===== config.mk =====
export PLATFORM = ihp-sg13g2
export DESIGN_NAME = dmem_arbiter
export DESIGN_NICKNAME = d
export VERILOG_FILES = /design/src/rtl/dmem_arbiter.sv
export SDC_FILE = /design/constraint.sdc
export NUM_CORES = 1
export LEC_CHECK = 0
export ABC_CLOCK_PERIOD_IN_PS = 950
export BUFFER_PORTS_ARGS = -buffer_cell sg13g2_buf_2
export CAP_MARGIN = 0
export CORE_ASPECT_RATIO = 0.8
export CORE_MARGIN = 24
export CORE_UTILIZATION = 44
export DETAILED_ROUTE_END_ITERATION = 6
export PLACE_DENSITY = 0.77
export SLEW_MARGIN = 20
export SYNTH_ARGS = -nofsm -noshare
export SYNTH_HDL_FRONTEND = slang
export SYNTH_SLANG_ARGS = --single-unit

===== constraint.sdc =====
create_clock -name clk -period 0.95 [get_ports clk]
set_input_delay 0.095 -clock clk [delete_from_list [all_inputs] [get_ports clk]]
set_output_delay 0.095 -clock clk [all_outputs]
set_load 0.02 [all_outputs]

===== src/rtl/dmem_arbiter.sv =====
// dmem_arbiter: round-robin two-port arbiter/sequencer for a synchronous dmem.
// Ports: clk/RESET (async active-low); per port reqN/weN/addrN/wdataN in,
// gntN/doneN pulses and rdataN out; mem_* drive dmem, mem_dout is its
// registered read data; busy is high while an access is in flight.
module dmem_arbiter #(
  parameter int DATA_WIDTH = 32,
  parameter int MEM_DEPTH  = 1024,
  localparam int AW = $clog2(MEM_DEPTH)
) (
  input  logic                  clk,
  input  logic                  RESET,
  input  logic                  req0,
  input  logic                  we0,
  input  logic [AW-1:0]         addr0,
  input  logic [DATA_WIDTH-1:0] wdata0,
  output logic                  gnt0,
  output logic                  done0,
  output logic [DATA_WIDTH-1:0] rdata0,
  input  logic                  req1,
  input  logic                  we1,
  input  logic [AW-1:0]         addr1,
  input  logic [DATA_WIDTH-1:0] wdata1,
  output logic                  gnt1,
  output logic                  done1,
  output logic [DATA_WIDTH-1:0] rdata1,
  output logic [AW-1:0]         mem_addr,
  output logic [DATA_WIDTH-1:0] mem_write_data,
  output logic                  mem_write,
  output logic                  mem_read,
  input  logic [DATA_WIDTH-1:0] mem_dout,
  output logic                  busy
);
  typedef enum logic [1:0] {IDLE, ISSUE, WAIT} state_t;
  state_t state_q, state_d;
  // last_q: port granted most recently (1 after reset so port 0 wins the first tie)
  logic last_q, last_d, win_q, win_d, wr_q, wr_d, win;
  logic gnt0_q, gnt0_d, gnt1_q, gnt1_d, done0_q, done0_d, done1_q, done1_d;
  logic mem_write_q, mem_write_d, mem_read_q, mem_read_d, busy_q, busy_d;
  logic [DATA_WIDTH-1:0] rdata0_q, rdata0_d, rdata1_q, rdata1_d, wdat_q, wdat_d;
  logic [AW-1:0] addr_q, addr_d;
  always_comb begin
    state_d     = state_q;
    last_d      = last_q;
    win_d       = win_q;
    wr_d        = wr_q;
    addr_d      = addr_q;
    wdat_d      = wdat_q;
    rdata0_d    = rdata0_q;
    rdata1_d    = rdata1_q;
    busy_d      = busy_q;
    gnt0_d      = 1'b0;
    gnt1_d      = 1'b0;
    done0_d     = 1'b0;
    done1_d     = 1'b0;
    mem_write_d = 1'b0;
    mem_read_d  = 1'b0;
    win         = (req0 && req1) ? ~last_q : req1;
    case (state_q)
      IDLE: if (req0 || req1) begin
        state_d     = ISSUE;
        last_d      = win;
        win_d       = win;
        wr_d        = win ? we1 : we0;
        addr_d      = win ? addr1 : addr0;
        wdat_d      = win ? wdata1 : wdata0;
        gnt0_d      = ~win;
        gnt1_d      = win;
        mem_write_d = win ? we1 : we0;
        mem_read_d  = win ? ~we1 : ~we0;
        busy_d      = 1'b1;
      end
      ISSUE: state_d = WAIT;
      WAIT: begin
        state_d  = IDLE;
        busy_d   = 1'b0;
        done0_d  = ~win_q;
        done1_d  = win_q;
        rdata0_d = (!wr_q && !win_q) ? mem_dout : rdata0_q;
        rdata1_d = (!wr_q && win_q) ? mem_dout : rdata1_q;
      end
      default: state_d = IDLE;
    endcase
  end
  always_ff @(posedge clk or negedge RESET) begin
    if (!RESET) begin
      state_q     <= IDLE;
      last_q      <= 1'b1;
      win_q       <= 1'b0;
      wr_q        <= 1'b0;
      addr_q      <= '0;
      wdat_q      <= '0;
      rdata0_q    <= '0;
      rdata1_q    <= '0;
      busy_q      <= 1'b0;
      gnt0_q      <= 1'b0;
      gnt1_q      <= 1'b0;
      done0_q     <= 1'b0;
      done1_q     <= 1'b0;
      mem_write_q <= 1'b0;
      mem_read_q  <= 1'b0;
    end else begin
      state_q     <= state_d;
      last_q      <= last_d;
      win_q       <= win_d;
      wr_q        <= wr_d;
      addr_q      <= addr_d;
      wdat_q      <= wdat_d;
      rdata0_q    <= rdata0_d;
      rdata1_q    <= rdata1_d;
      busy_q      <= busy_d;
      gnt0_q      <= gnt0_d;
      gnt1_q      <= gnt1_d;
      done0_q     <= done0_d;
      done1_q     <= done1_d;
      mem_write_q <= mem_write_d;
      mem_read_q  <= mem_read_d;
    end
  end
  assign gnt0           = gnt0_q;
  assign gnt1           = gnt1_q;
  assign done0          = done0_q;
  assign done1          = done1_q;
  assign rdata0         = rdata0_q;
  assign rdata1         = rdata1_q;
  assign mem_addr       = addr_q;
  assign mem_write_data = wdat_q;
  assign mem_write      = mem_write_q;
  assign mem_read       = mem_read_q;
  assign busy           = busy_q;
endmodule


==> metrics.yaml, run 1 <==
status: "complete, but fails checks"
failed_checks: "fanout limit, setup timing"
cts_tree: "built"
overflow: 0
ff2ff_path_depth: 6
vias: 5829
drv_fanout: 1
via_per_inst: 6.38
p_leak_nw: 466
wl_per_cell_microns: 37.1
antenna_cells: 0
die_area_sq_um: 37700
r2r-end: "rdata0[12]$_DFFE_PN0P_"
cp.arrival_ns: 1.24
required_ns: 1.18
total_power_mw: 26.7
synth_nets: 549
fin_crit_ns: 1.00
place_congestion: 0.621
hold_start: "we1"
fp.dieW_microns: 211
cp-end-kind: "register"
drc: 0
port-buffer-count: 234
dr.pass1.iters: 5
core_sq_um: 20300
report.final.setup_viol: 50
stdcell_count: 913
tightest_slew_ns: 0.191
maxSlewViolCount: 0
fin_setup_tns_ns: -0.835
reg2reg_slack_ns: -0.05
grt_max_degree: 17
r2r-start: "state_q[0]$_DFFE_PN0P_"
start_kind: "register"
antenna_found_initial: 0
hpwlAfterDp_mm: 21.6
period_share: 1.06
relSlewSlack: 0.924
clock_skew_ns: 0.0137
ys_seq_area_frac: 0.617
path_clk_slew_ns: 0.02
grt_pass1_wl_mm: 47.8
clkLatencyLatePin_ns: 0.37
synth_area_per_cell_sq_um: 21.9
area_growth_pct: 72.4
track_usage: 0.116
cts_sinks: 118
holdPathEnd: "mem_write$_DFF_PN0_"
cts_buffer_depth: 3
max_freq_mhz: 997
critPathMaxFanout: 8
grt_pass1_vias: 5881
crit_type: "reg2reg"
rsz0062_at_grt: "true"
cts-htree-levels: 5
synth_area_sq_um: 9370
cap_violations: 0
fin_ws_ns: -0.0531
worstPathCellList: "nand2b_2, buf_4, nor3_2, buf_8, buf_2, mux2_1"
dp_cells: 723
ant_nets: 0
rows: 33
io_pins: 235
die_y_microns: 179
syn_inst: 427
nWellTaps: 0
crit_path_top_delay_cell: "dfrbpq_2"
hp-class: "in2reg"
start_util: 0.462
root_buffer: "buf_8"
critical-path-max-stage-delay_ns: 0.19
worstHoldPathCells: 4
drive_gt1_frac: 0.399
peakVddDrop_v: 0.0172
crit_path_start: "state_q[0]$_DFFE_PN0P_"
hold_viol: 0
fill_cells: 672
ys_ff_latch: 118
wl_mm: 33.8
synth-main-ff-cell: "dfrbpq_1"
cts_inserted_buffers: 49
drtIter0Drc: 604
yosysWarnings: 1
powerDensity_nw_per_um2: 1650
nNetsFinal: 1026
ys_types: 24
-- synth_stat cells, types with 3 or more instances --
cell	instances	area (sq um)
buf_8	6	142
nand3_1	40	363
buf_1	27	196
a221oi_1	3	43.5
o21ai_1	44	399
a22oi_1	3	32.5
inv_1	8	43.5
dfrbpq_1	118	5780
mux2_1	60	1090
mux2_2	4	79.8
nand4_1	80	871
and2_1	5	45.4
buf_2	10	90.7
nor2_1	4	29.0
-- sequential cells by signal, summed over array words and instances, names as in the netlist, 2 cells and up --
signal	flops
mem_addr	10
mem_write_data	32
rdata0	32
rdata1	32
state_q	2
-- worst max-delay path: cells and delay by family (launching register included) --
family | cells | cell delay [ns]
buffers and inverters | 3 | 0.30
and+or+nand+nor | 2 | 0.21
DFF | 1 | 0.19
muxes | 1 | 0.19
-- worst max-delay path by stage --
stage	to	cells past startpoint	slack [ns]
final	rdata0[12]$_DFFE_PN0P_	6	-0.05
after global routing	rdata0[30]$_DFFE_PN0P_	6	-0.07
after CTS	rdata0[0]$_DFFE_PN0P_	6	-0.02
after detailed placement	rdata1[24]$_DFFE_PN0P_	5	-0.03
after global placement	mem_addr[0]$_DFFE_PN0P_	6	0.003
after floorplan	rdata0[10]$_DFFE_PN0P_	4	-0.02
-- kinds of logic after synthesis --
kind of cell / Yosys count / share of synthesized area
compound gates: 53 / 0.0544
buf+inv: 51 / 0.0503
flops: 118 / 0.617
mux: 64 / 0.125
simple gates: 141 / 0.154
-- cell usage in the layout (no fill, tap or decap), types with 3 or more instances in the layout --
cell type,instances
nand4_1,80
a22oi_1,3
buf_2,262
buf_4,8
mux2_2,4
nand3_1,40
buf_8,60
and2_1,5
inv_1,18
buf_1,51
buf_16,21
dfrbpq_1,115
o21ai_1,44
mux2_1,60
dfrbpq_2,3
nor2_1,3
a221oi_1,3
dlygate4sd3_1,117
-- layout make-up --
| class | instances | area, sq um | area share |
|---|---|---|---|
| multi-input cells | 258 | 3130 | 0.194 |
| repair buffers | 469 | 5630 | 0.349 |
| flip-flops and latches | 118 | 5790 | 0.358 |
| clock inverters | 10 | 54.4 | 0.00337 |
| inverters | 8 | 43.5 | 0.00270 |
| clock buffers | 50 | 1510 | 0.0936 |
-- power by group --
part / total, mW / switching [mW] / internal, mW
clock: 7.02 / 1.99 / 5.02
sequential: 11.0 / 0.971 / 10.0
combinational: 8.65 / 4.44 / 4.21
total: 26.7 / 7.40 / 19.2
-- layer usage --
metal	GRT usage	share of wire	wire length, microns	vias up
Metal5	0	0.00071	24	-
Metal4	0.00866	0.067	2270	6
Metal3	0.175	0.43	14500	343
Metal2	0.294	0.50	17100	2812
Metal1	-	-	-	2668
-- through the flow --
| stage | worst slack (ns) | utilization | hold slack [ns] | instance area [sq um] |
|---|---|---|---|---|
| 2_1_floorplan | -0.0175 | - | 0.192 | 9370 |
| 3_3_place_gp | 0.00271 | 0.606 | 0.272 | 12300 |
| 3_5_place_dp | -0.0279 | 0.606 | 0.285 | 12300 |
| 4_1_cts | -0.0173 | 0.782 | 0.00700 | 15900 |
| 5_1_grt | -0.0653 | 0.796 | 0.0273 | 16200 |
| 6_report | -0.0531 | 0.796 | 0.0189 | 16200 |
-- repair_timing --
item	4_1_cts	5_1_grt
setup buffers	3	10
hold buffers	117	0
resized for setup	5	27
setup endpoints to repair	25	101
pin swaps	1	10
endpoints found under the hold margin	109	0
Note: power is estimated with default switching activity, not from simulation.
==> inputs of run 2 (changes only) <==
Settings changed: RECOVER_POWER set to 100.
==> run 2 against run 1 <==
The run still ends with fanout limit, setup timing unresolved. Total power is 1.9% lower. Non-clock buffer count did not move. Largest power group unchanged. Core utilization down 1.3 points. Global-route usage did not move. Largest cell class unchanged. Worst setup slack gained 0.0062 ns. Flip-flop and latch count stayed put. Register-to-register slack about the same. Clock-buffer cell count stayed put. Critical path type unchanged. Combinational power down 5.3%. Critical path depth did not move. Sequential share of layout area rose by 0.59 points. Sequential power hardly changed.
==> metrics.yaml, run 2 (same netlist as run 1, synthesis figures left out) <==
nWellTaps: 0  # unchanged
required_ns: 1.19  # about the same
utilization: 0.783  # -0.0129
port-buffer-count: 234  # unchanged
place_area_sq_um: 12300  # unchanged
p_comb_frac: 0.313  # -0.012
fp.dieW_microns: 211  # unchanged
report.final.setup_viol: 50  # unchanged
period_share: 1.05  # -0.00654
path_buf_inv: 3  # unchanged
status: "complete, but fails checks"
stdcell_count: 913  # unchanged
layout_commonest_cell: "buf_1"
p_sw_frac: 0.281  # +0.00315
cp-end-kind: "register"
ant_nets: 0  # unchanged
drtIter0Drc: 522  # -14%
vias: 5825  # -0.069%
place_congestion: 0.621  # unchanged
drive_gt1_frac: 0.262  # -0.137
critPathMaxFanout: 8  # unchanged
fin_ws_ns: -0.0469  # +0.00622 ns
final_cell_mix: "176 x buf_1, 140 x buf_2, 117 x dlygate4sd3_1, 115 x dfrbpq_1, 80 x nand4_1"
grt_pass1_wl_mm: 47.8  # unchanged
start_kind: "register"
cts_inserted_buffers: 49  # unchanged
cts_buffer_depth: 3  # unchanged
overflow: 0  # unchanged
p_seq_frac: 0.418  # +0.006
hp-class: "in2reg"
route.metal4.wl_mm: 2.19  # -3.6%
peakVddDrop_v: 0.0200  # +17%
max_freq_mhz: 1000  # +0.62%
cts_sinks: 118  # unchanged
fin_setup_tns_ns: -0.846  # -0.0110 ns
place_ws_ns: -0.0279  # unchanged
cp.arrival_ns: 1.23  # about the same
grt_pass1_vias: 5881  # unchanged
clkLatencyLatePin_ns: 0.37  # about the same
path_clk_slew_ns: 0.02  # about the same
power.clock.fraction: 0.268  # +0.005
grt_max_degree: 17  # unchanged
antenna_found_initial: 0  # unchanged
cpLargestDelayFamily: "buffers and inverters"
die_y_microns: 179  # unchanged
drc: 0  # unchanged
drt-metal2-wl_mm: 17.0  # -0.49%
rsz0062_at_grt: "true"
wl_per_cell_microns: 36.8  # -0.73%
root_buffer: "buf_8"
nNetsFinal: 1026  # unchanged
hold_viol: 0  # unchanged
dr.pass1.iters: 5  # unchanged
powerDensity_nw_per_um2: 1650  # -0.28%
drv_fanout: 1  # unchanged
core_sq_um: 20300  # unchanged
switchingPower_mw: 7.34  # -0.78%
cts-htree-levels: 5  # unchanged
rows: 33  # unchanged
cap_violations: 0  # unchanged
crit_path_top_delay_cell: "dfrbpq_2"
maxSlewViolCount: 0  # unchanged
p_int_mw: 18.8  # -2.3%
start_util: 0.462  # unchanged
relSlewSlack: 0.893  # -0.0312
fin_crit_ns: 0.997  # -0.00622 ns
die_area_sq_um: 37700  # unchanged
area_growth_pct: 69.6
metal3_length_mm: 14.4  # -0.44%
postLayoutCellArea_sq_um: 15900  # -1.6%
dp_cells: 723  # unchanged
failed_checks: "fanout limit, setup timing"
crit_type: "reg2reg"
antenna_cells: 0  # unchanged
tightest_slew_ns: 0.269  # +0.0782 ns
track_usage: 0.116  # unchanged
cts_tree: "built"
worstPathCellList: "nand2b_2, buf_4, nor3_2, buf_8, buf_2, mux2_1"
io_pins: 235  # unchanged
p_leak_nw: 460  # -1.1%
hpwlAfterDp_mm: 21.6  # unchanged
wl_mm: 33.6  # -0.73%
critical-path-max-stage-delay_ns: 0.19  # about the same
via_per_inst: 6.38  # about the same
clock_skew_ns: 0.0142  # +0.000427 ns
fill_cells: 758  # +13%
## run 2: changes by cell type in the layout (fill, tap and decap cells not counted)
cell / change
buf_8: -2
buf_2: -122
buf_4: -1
buf_1: +125
## run 2: timing repair
action	4_1_cts	5_1_grt
gates resized for setup	5	27
pin swaps	1	10
setup endpoints to repair	25	101
hold buffers	117	0
endpoints found under the hold margin	109	0
setup buffers	3	10
## run 2: tightest hold or removal path: cells and delay by family
| family | cells | cell delay [ns] |
|---|---|---|
| simple gates | 2 | 0.13 |
| buf+inv | 1 | 0.06 |
| compound gates | 1 | 0.06 |
## run 2: final cells by class
class | instances | area [sq um] | share of cell area
clock inverter | 10 | 54.4 | 0.00343
clock buffer | 50 | 1510 | 0.0951
sequential | 118 | 5790 | 0.364
inverter | 8 | 43.5 | 0.00274
multi-input combinational | 258 | 3130 | 0.197
timing repair buffer | 469 | 5370 | 0.338
## run 2: power groups by stage
stage | Combinational, mW | Clock, mW | Sequential (mW)
after floorplan | 2.60 | 0 | 11.9
after global placement | 7.37 | 0 | 10.8
after detailed placement | 7.55 | 0 | 10.9
after CTS | 8.03 | 6.99 | 10.9
after global routing | 8.73 | 7.32 | 11.1
final | 8.19 | 7.01 | 10.9
## run 2: per-stage QoR
stage / total power, mW / hold WS [ns]
floorplan: 14.5 / 0.192
global placement: 18.2 / 0.272
detailed placement: 18.4 / 0.285
CTS: 25.9 / 0.00700
global route: 27.2 / 0.0273
finish: 26.1 / 0.0212
## run 2: per-layer routing
| metal | track usage | up-vias | part of all wire |
|---|---|---|---|
| Metal2 | 0.294 | 2826 | 0.51 |
| Metal5 | 0 | - | 0.00021 |
| Metal4 | 0.00866 | 2 | 0.065 |
| Metal1 | - | 2670 | - |
| Metal3 | 0.175 | 327 | 0.43 |
## run 2: final timing paths
check / start / endpoint / slack [ns] / depth (start not counted)
worst max-delay path: state_q[0]$_DFFE_PN0P_ / rdata0[12]$_DFFE_PN0P_ / -0.05 / 6
worst max register to register: state_q[0]$_DFFE_PN0P_ / rdata0[12]$_DFFE_PN0P_ / -0.05 / 6
min in group asynchronous: RESET / mem_addr[8]$_DFFE_PN0P_ / 0.19 / 2
worst min-delay path: we1 / mem_write$_DFF_PN0_ / 0.02 / 4
worst min register to register: state_q[1]$_DFFE_PN0P_ / state_q[1]$_DFFE_PN0P_ / 0.28 / 1
max in group asynchronous: RESET / rdata0[18]$_DFFE_PN0P_ / 0.36 / 3
